### config.mk
export PLATFORM = asap7
export DESIGN_NAME = challenge_sequencer
export DESIGN_NICKNAME = d
export VERILOG_FILES = /design/src/rtl/challenge_seq_pkg.sv /design/src/rtl/challenge_sequencer.sv
export SDC_FILE = /design/constraint.sdc
export NUM_CORES = 1
export LEC_CHECK = 0
export BUFFER_PORTS_ARGS = -buffer_cell BUFx2_ASAP7_75t_R
export CAP_MARGIN = 0
export CORE_MARGIN = 1
export CORE_UTILIZATION = 25
export CORNER = BC
export CTS_BUF_LIST = BUFx2_ASAP7_75t_R
export DETAILED_ROUTE_END_ITERATION = 12
export GPL_TIMING_DRIVEN = 1
export MAX_ROUTING_LAYER = M5
export SYNTH_ARGS = -nofsm -noshare
export SYNTH_HDL_FRONTEND = slang
export SYNTH_SLANG_ARGS = --single-unit
export TNS_END_PERCENT = 50
### constraint.sdc
# times in ps, capacitances in fF
create_clock -name clk -period 345 [get_ports clk]
set_input_delay 69 -clock clk [delete_from_list [all_inputs] [get_ports clk]]
set_output_delay 69 -clock clk [all_outputs]
set_load 5 [all_outputs]
### src/rtl/challenge_seq_pkg.sv
// challenge_seq_pkg: shared state encoding and default widths for challenge_sequencer
package challenge_seq_pkg;
  localparam int CHALL_W_DEF = 8;
  localparam int CNT_W_DEF = 8;
  typedef enum logic [2:0] {IDLE, LOAD, SETTLE, EMIT, STEP, WAIT, DONE} state_t;
endpackage

### src/rtl/challenge_sequencer.sv
// challenge_sequencer: drives an external scrambler and streams num_chall challenges over a valid/ready port
module challenge_sequencer
  import challenge_seq_pkg::*;
#(
  parameter int CHALL_W = CHALL_W_DEF,
  parameter int CNT_W = CNT_W_DEF
) (
  input  logic               clk,
  input  logic               reset,
  input  logic               start,
  input  logic [CHALL_W-1:0] seed,
  input  logic [CNT_W-1:0]   num_chall,
  output logic [CHALL_W-1:0] scr_chall_in,
  output logic               scr_reset,
  output logic               scr_increment,
  input  logic [CHALL_W-1:0] scr_chall_out,
  output logic               chall_valid,
  output logic [CHALL_W-1:0] chall_data,
  input  logic               chall_ready,
  output logic               busy,
  output logic               done
);
  state_t state_q, state_d;
  logic [CNT_W-1:0] cnt_q, cnt_d;
  logic [CHALL_W-1:0] seed_q, seed_d, data_q, data_d;
  logic rst_q, rst_d, inc_q, inc_d, valid_q, valid_d, busy_q, busy_d, done_q, done_d;
  always_comb begin
    state_d = state_q;
    cnt_d = cnt_q;
    seed_d = seed_q;
    case (state_q)
      IDLE: if (start) begin
        seed_d = seed;
        cnt_d = num_chall;
        state_d = (num_chall == '0) ? DONE : LOAD;
      end
      LOAD: state_d = SETTLE;
      SETTLE: state_d = EMIT;
      EMIT: if (valid_q && chall_ready) begin
        cnt_d = cnt_q - CNT_W'(1);
        state_d = (cnt_q == CNT_W'(1)) ? DONE : STEP;
      end
      STEP: state_d = WAIT;
      WAIT: state_d = EMIT;
      default: state_d = IDLE;
    endcase
    data_d = (state_d == EMIT && state_q != EMIT) ? scr_chall_out : data_q;
    rst_d = state_d == LOAD;
    inc_d = state_d == STEP;
    valid_d = state_d == EMIT;
    busy_d = state_d != IDLE;
    done_d = state_d == DONE;
  end
  always_ff @(posedge clk) begin
    if (reset) begin
      state_q <= IDLE;
      cnt_q <= '0;
      seed_q <= '0;
      data_q <= '0;
      rst_q <= 1'b0;
      inc_q <= 1'b0;
      valid_q <= 1'b0;
      busy_q <= 1'b0;
      done_q <= 1'b0;
    end else begin
      state_q <= state_d;
      cnt_q <= cnt_d;
      seed_q <= seed_d;
      data_q <= data_d;
      rst_q <= rst_d;
      inc_q <= inc_d;
      valid_q <= valid_d;
      busy_q <= busy_d;
      done_q <= done_d;
    end
  end
  assign scr_chall_in = seed_q;
  assign scr_reset = rst_q;
  assign scr_increment = inc_q;
  assign chall_valid = valid_q;
  assign chall_data = data_q;
  assign busy = busy_q;
  assign done = done_q;
endmodule

=== Yosys cells after proc, flatten, opt, wreduce, memory -nomap -nowiden ===
Index checks and enable logic that the tools add are counted.

* Flip-flop bits (word level): 32
* Output and inout bits: 21
* Input port bits: 28
* Logic and storage cells: 40

* Equality and inequality tests: 13
* Add/sub/neg operators: 1
* Muxes and demuxes: 8
* Reduce and logical (&&, ||, !) cells: 9

{| class="wikitable"
|+ Operators with widths
! cell !! number
|-
| 8-bit two-way mux || 2
|-
| 8-bit case mux with 2 select lines || 1
|-
| 3-bit case mux with 5 select lines || 1
|-
| 3-bit equality test (second input constant) || 4
|-
| 3-bit by 2-bit equality test with 1-bit output (second input constant) || 3
|-
| 3-bit two-way mux || 3
|-
| 8-bit by 1-bit equality test with 1-bit output (second input constant) || 1
|-
| 8-bit logical NOT || 1
|-
| 8-bit by 1-bit subtractor with 8-bit output (second input constant) || 1
|-
| 3-bit by 1-bit equality test with 1-bit output (second input constant) || 2
|-
| 2-bit inequality test (second input constant) || 2
|-
| 3-bit logical NOT || 1
|-
| 3-bit by 2-bit inequality test with 1-bit output (second input constant) || 1
|-
| 3-bit AND reduction || 1
|-
| 3-bit nonzero test || 1
|-
| 1-bit logical AND || 2
|-
| 2-bit two-way mux || 1
|-
| 2-bit AND reduction || 1
|-
| 2-bit nonzero test || 1
|-
| 2-bit OR reduction || 1
|}

=== Longest topological paths before layout ===
* Word-level depth: 6
* Gate-level depth with buffers: 8
* Gate-level depth less buffers: 5

=== Least setup slack after synthesis ===
Ideal clock, no wire load.

* Path type: input to register
* Start: in num_chall[0]
* End: reg inc_q (netlist: scr_increment)
* Path buffers: 0
* Stages: 5
* Setup time: 15.2 ps
* Arrival: 184.9 ps
* Required time: 329.8 ps
* Path slack: 144.9 ps
* Cells stage by stage: OR4x1 > OR5x1 > OR2x2 > AOI21x1 > AND3x2

* Cells in the longest elaborated chain, start to end: 5

{| class="wikitable"
|+ Ends and longest elaborated chain
! item !! RTL line !! RTL
|-
| from (decl) || challenge_sequencer.sv:12 || <nowiki>input logic [CNT_W-1:0] num_chall,</nowiki>
|-
| 8-bit logical NOT || challenge_sequencer.sv:35 || <nowiki>state_d = (num_chall == '0) ? DONE : LOAD;</nowiki>
|-
| 3-bit two-way mux || challenge_sequencer.sv:35 ||
|-
| 3-bit two-way mux || challenge_sequencer.sv:32 || <nowiki>IDLE: if (start) begin</nowiki>
|-
| 3-bit case mux with 5 select lines || challenge_sequencer.sv:31 || <nowiki>case (state_q)</nowiki>
|-
| 3-bit equality test || challenge_sequencer.sv:49 || <nowiki>inc_d = state_d == STEP;</nowiki>
|-
| to (signal assigned) || challenge_sequencer.sv:71 || <nowiki>inc_q <= inc_d;</nowiki>
|-
| to (decl) || challenge_sequencer.sv:26 || <nowiki>logic rst_q, rst_d, inc_q, inc_d, valid_q, valid_d, busy_q, busy_d, done_q, done_d;</nowiki>
|}

No other way between the ends.
A chain may end at the register's enable or synchronous reset.

=== Worst setup path after layout ===
* Start: reg state_q[2]
* End: reg inc_q (netlist: scr_increment)

* Cells in the longest elaborated chain, start to end: 4
* Elaborated cells between the ends (all ways): 11
* Classes of those cells: 6 x eq/ne; 3 x mux; 2 x reduce/logical

{| class="wikitable"
|+ Ends and longest elaborated chain
! item !! RTL line !! RTL
|-
| from (decl) || challenge_sequencer.sv:23 || <nowiki>state_t state_q, state_d;</nowiki>
|-
| from (signal assigned) || challenge_sequencer.sv:66 || <nowiki>state_q <= state_d;</nowiki>
|-
| 3-bit equality test or 3-bit by 2-bit equality test with 1-bit output (tied branches) || challenge_sequencer.sv:31 ||
|-
| 2-bit OR reduction (no source line) || -- ||
|-
| 3-bit case mux with 5 select lines (*) || challenge_sequencer.sv:31 ||
|-
| 3-bit equality test (*) || challenge_sequencer.sv:49 ||
|}

Mark *: on every way between the ends. The rest lies on a longest branch, timed or not.

==> run summary <==
=================================================================================
Transition time of the tightest slew-check pin                            97.1 ps
Final GP Congestion                                                         0.512
Total of warnings raised by yosys                                               1
Ratio of routed vias to standard cells                                       5.81
Die ar.                                                                  135 um^2
Area of the mapped netlist                                              23.1 um^2
Post-cts repair resize count                                                    0
Finished Cell Area                                                      28.3 um^2
Worst-Skew Late Latency                                                     39 ps
CTS root buffer                                                      BUFx2_ASAP7_75t_R
Data required time of the worst path                                       377 ps
Number of global-route vias before repair                                    1694
Peak supply drop                                                        0.00277 V
M3 wirelength from detailed routing                                        205 um
Die Span X                                                                11.6 um
Number of clock sinks seen by CTS                                              32
Starting density of the core                                                25.6%
Post-synthesis average cell area                                       0.125 um^2
Starting DRC count in detailed routing                                         26
Count of input and output buffers                                              48
Wire length on M2                                                          223 um
Power density cells                                                  13900 nW/um^2
Max Root-Sink Buffers                                                           2
Top-count cell post-synth                                            DFFHQNx1_ASAP7_75t_R
Cts bufs inserted                                                               5
Row count                                                                      35
Top-Level Pins                                                                 49
Unrepaired setup endpoints after global routing                                no
Number of setup violations in the final report                                  0
Average wire per standard cell                                            1.63 um
Dominant register cell in the synthesized netlist                    DFFHQNx1_ASAP7_75t_R
Worst-case setup margin in the final layout                                139 ps
CTS H-tree depth                                                                2
Sequential-to-total area share from yosys stat                              40.4%
Beginning of the worst register-to-register path                       state_q[2]
Nets@finish                                                                   256
Hold Buf Count CTS                                                              0
Final Hold Viols                                                                0
Setup slack after placement                                                122 ps
Netlist cell types                                                             30
Number of cells on the worst hold path                                          2
Final slew viol count                                                           0
Routed via count                                                             1736
Outcome                                                              finished, final reports clean
Worst endpoint data arrival time                                           238 ps
Worst r2r path cells                                                            5
Pin count of the biggest net entering global routing                           22
Proportion of layout cells with a drive suffix above 1                      44.5%
Largest cells by area after synthesis                                DFFHQNx1_ASAP7_75t_R, OA211x2_ASAP7_75t_R, NAND2x1_ASAP7_75t_R, INVx1_ASAP7_75t_R, OR2x2_ASAP7_75t_R
Maximum net fanout on the critical path                                        14
Asr flop ratio synth                                                           0%
Leading cell types by count after synthesis                          DFFHQNx1_ASAP7_75t_R, INVx1_ASAP7_75t_R, NAND2x1_ASAP7_75t_R, OA211x2_ASAP7_75t_R, OR2x2_ASAP7_75t_R
Antenna Violating Nets Remaining                                                0
Number of nets produced by synthesis                                          213
Post-CTS repair timing setup buffer count                                       0
Post-detailed-routing wire length                                          486 um
Proportion of netlist area held by the largest area contributor             40.4%
Reg-to-reg setup timing slack                                              139 ps
Post-layout minimum cycle time                                             206 ps
Die Ht                                                                    11.6 um
Overflow left after global routing                                              0
DRC violations left                                                             0
Sum of negative setup slack                                                  0 ps
Class of the most critical hold timing path                          primary input to flip-flop
Area added between synthesis and finish                                     22.2%
Kind of start point of the critical path                                flip-flop
Highest Clock Rate                                                       4850 MHz
Number of synthesized register bits                                            32
Static leakage                                                            16.8 nW
Core Footprint                                                          90.3 um^2
Clock tree from TritonCTS                                                   built
R2r endpoint                                                         scr_increment
Detailed-routing iteration count for the pre-antenna-repair pass                3
Global-route wire length before repair                                     771 um
Hold endpoint                                                        chall_data[5]
Post-route clock skew                                                     3.43 ps
Endpoint type of the worst setup path                                   flip-flop
Number of antenna diodes                                                        0
Min-Delay Startpoint                                                 scr_chall_out[5]
Detailed placer's ending HPWL                                              372 um
Largest area contributor in the netlist                              DFFHQNx1_ASAP7_75t_R
Total of max-cap violations                                                     0
All-Layer GR Usage                                                          5.80%
Util after Layout                                                           31.3%
Crit share post-route                                                       59.8%
Worst slew margin relative to its limit                                     69.7%
Kind of critical path                                                flip-flop to flip-flop
Register clock-pin slew on the reported worst setup and hold paths          27 ps
Post-DP Area                                                            27.6 um^2
Gate count after technology mapping                                           185
Routed length on M4                                                         35 um
=================================================================================
## worst max-delay path by stage
| stage | startpoint | endpoint | slack, ps | cells past startpoint |
|---|---|---|---|---|
| after floorplan | num_chall[0] | scr_increment | 145 | 5 |
| after global placement | num_chall[0] | scr_increment | 124 | 6 |
| after detailed placement | num_chall[0] | scr_increment | 122 | 6 |
| after CTS | state_q[2] | scr_increment | 140 | 5 |
| after global routing | state_q[2] | scr_increment | 133 | 5 |
| final | state_q[2] | scr_increment | 139 | 5 |
## worst max-delay path: stages, from the launching register on
cell	delay [ps]
DFFHQNx1_ASAP7_75t_R	66
INVx4_ASAP7_75t_R	11
OR3x1_ASAP7_75t_R	51
OA22x2_ASAP7_75t_R	35
AOI21x1_ASAP7_75t_R	11
AND3x2_ASAP7_75t_R	23
## cells in the final DEF, fill, tap and decap left out
cell type	netlist	layout
OA22x2_ASAP7_75t_R	1	1
AND3x1_ASAP7_75t_R	8	8
AOI221x1_ASAP7_75t_R	1	1
OAI22x1_ASAP7_75t_R	1	1
AO32x1_ASAP7_75t_R	3	3
DFFHQNx1_ASAP7_75t_R	32	32
INVx1_ASAP7_75t_R	25	25
AO21x1_ASAP7_75t_R	10	10
NAND2x1_ASAP7_75t_R	18	18
NOR2x1_ASAP7_75t_R	6	6
OAI21x1_ASAP7_75t_R	6	6
AND4x1_ASAP7_75t_R	3	3
OA21x2_ASAP7_75t_R	4	4
INVx4_ASAP7_75t_R	1	3
AND2x2_ASAP7_75t_R	7	7
AOI21x1_ASAP7_75t_R	5	5
OR2x2_ASAP7_75t_R	11	11
INVx2_ASAP7_75t_R	2	2
AND5x1_ASAP7_75t_R	3	3
INVx5_ASAP7_75t_R	0	1
NOR3x1_ASAP7_75t_R	1	1
BUFx2_ASAP7_75t_R	6	53
OR5x1_ASAP7_75t_R	1	1
OA211x2_ASAP7_75t_R	18	18
AND3x2_ASAP7_75t_R	1	1
OR4x1_ASAP7_75t_R	2	2
AO33x2_ASAP7_75t_R	1	1
OR3x1_ASAP7_75t_R	2	2
## through the flow
step	std cells	hold slack, ps	power (mW)
finish	299	46.9	0.392
global route	299	44.3	0.406
CTS	299	46.1	0.395
detailed placement	291	50.2	0.314
global placement	291	50.0	0.314
floorplan	185	46.6	0.291
## metal layers
metal	GRT usage, %	part of all wire, %	vias to the layer above
M1	-	-	715
M5	1.65	4.1	0
M6	-	0	0
M3	7.56	42	95
M7	-	0	-
M4	1.77	7.2	24
M2	11.0	46	902
## where the power goes
group	total, mW	internal, mW	switching (mW)
sequential	0.179	0.166	0.0132
clock	0.0839	0.0260	0.0580
combinational	0.129	0.0576	0.0710
total	0.392	0.250	0.142
## kinds of logic after synthesis
| group | Yosys count | synth area share, % |
|---|---|---|
| simple gates | 63 | 25.0 |
| buf+inv | 40 | 10.2 |
| compound gates | 50 | 24.5 |
| flops | 32 | 40.4 |
## flip-flops by register name (all words and copies together), names as in the netlist
name and count:
done 1, scr_chall_in 8, cnt_q 8, scr_increment 1
state_q 3, chall_data 8, busy 1, scr_reset 1
chall_valid 1
## layout make-up
| type | count | area (um^2) |
|---|---|---|
| fill | 456 | 62.1 |
| multi-input combinational | 113 | 11.4 |
| sequential | 32 | 9.33 |
| timing repair buffer | 48 | 3.50 |
| tap | 70 | 2.04 |
| inverter | 28 | 1.30 |
| clock buffer | 5 | 0.365 |
| clock inverter | 3 | 0.277 |
(Power assumes the default switching activity.)
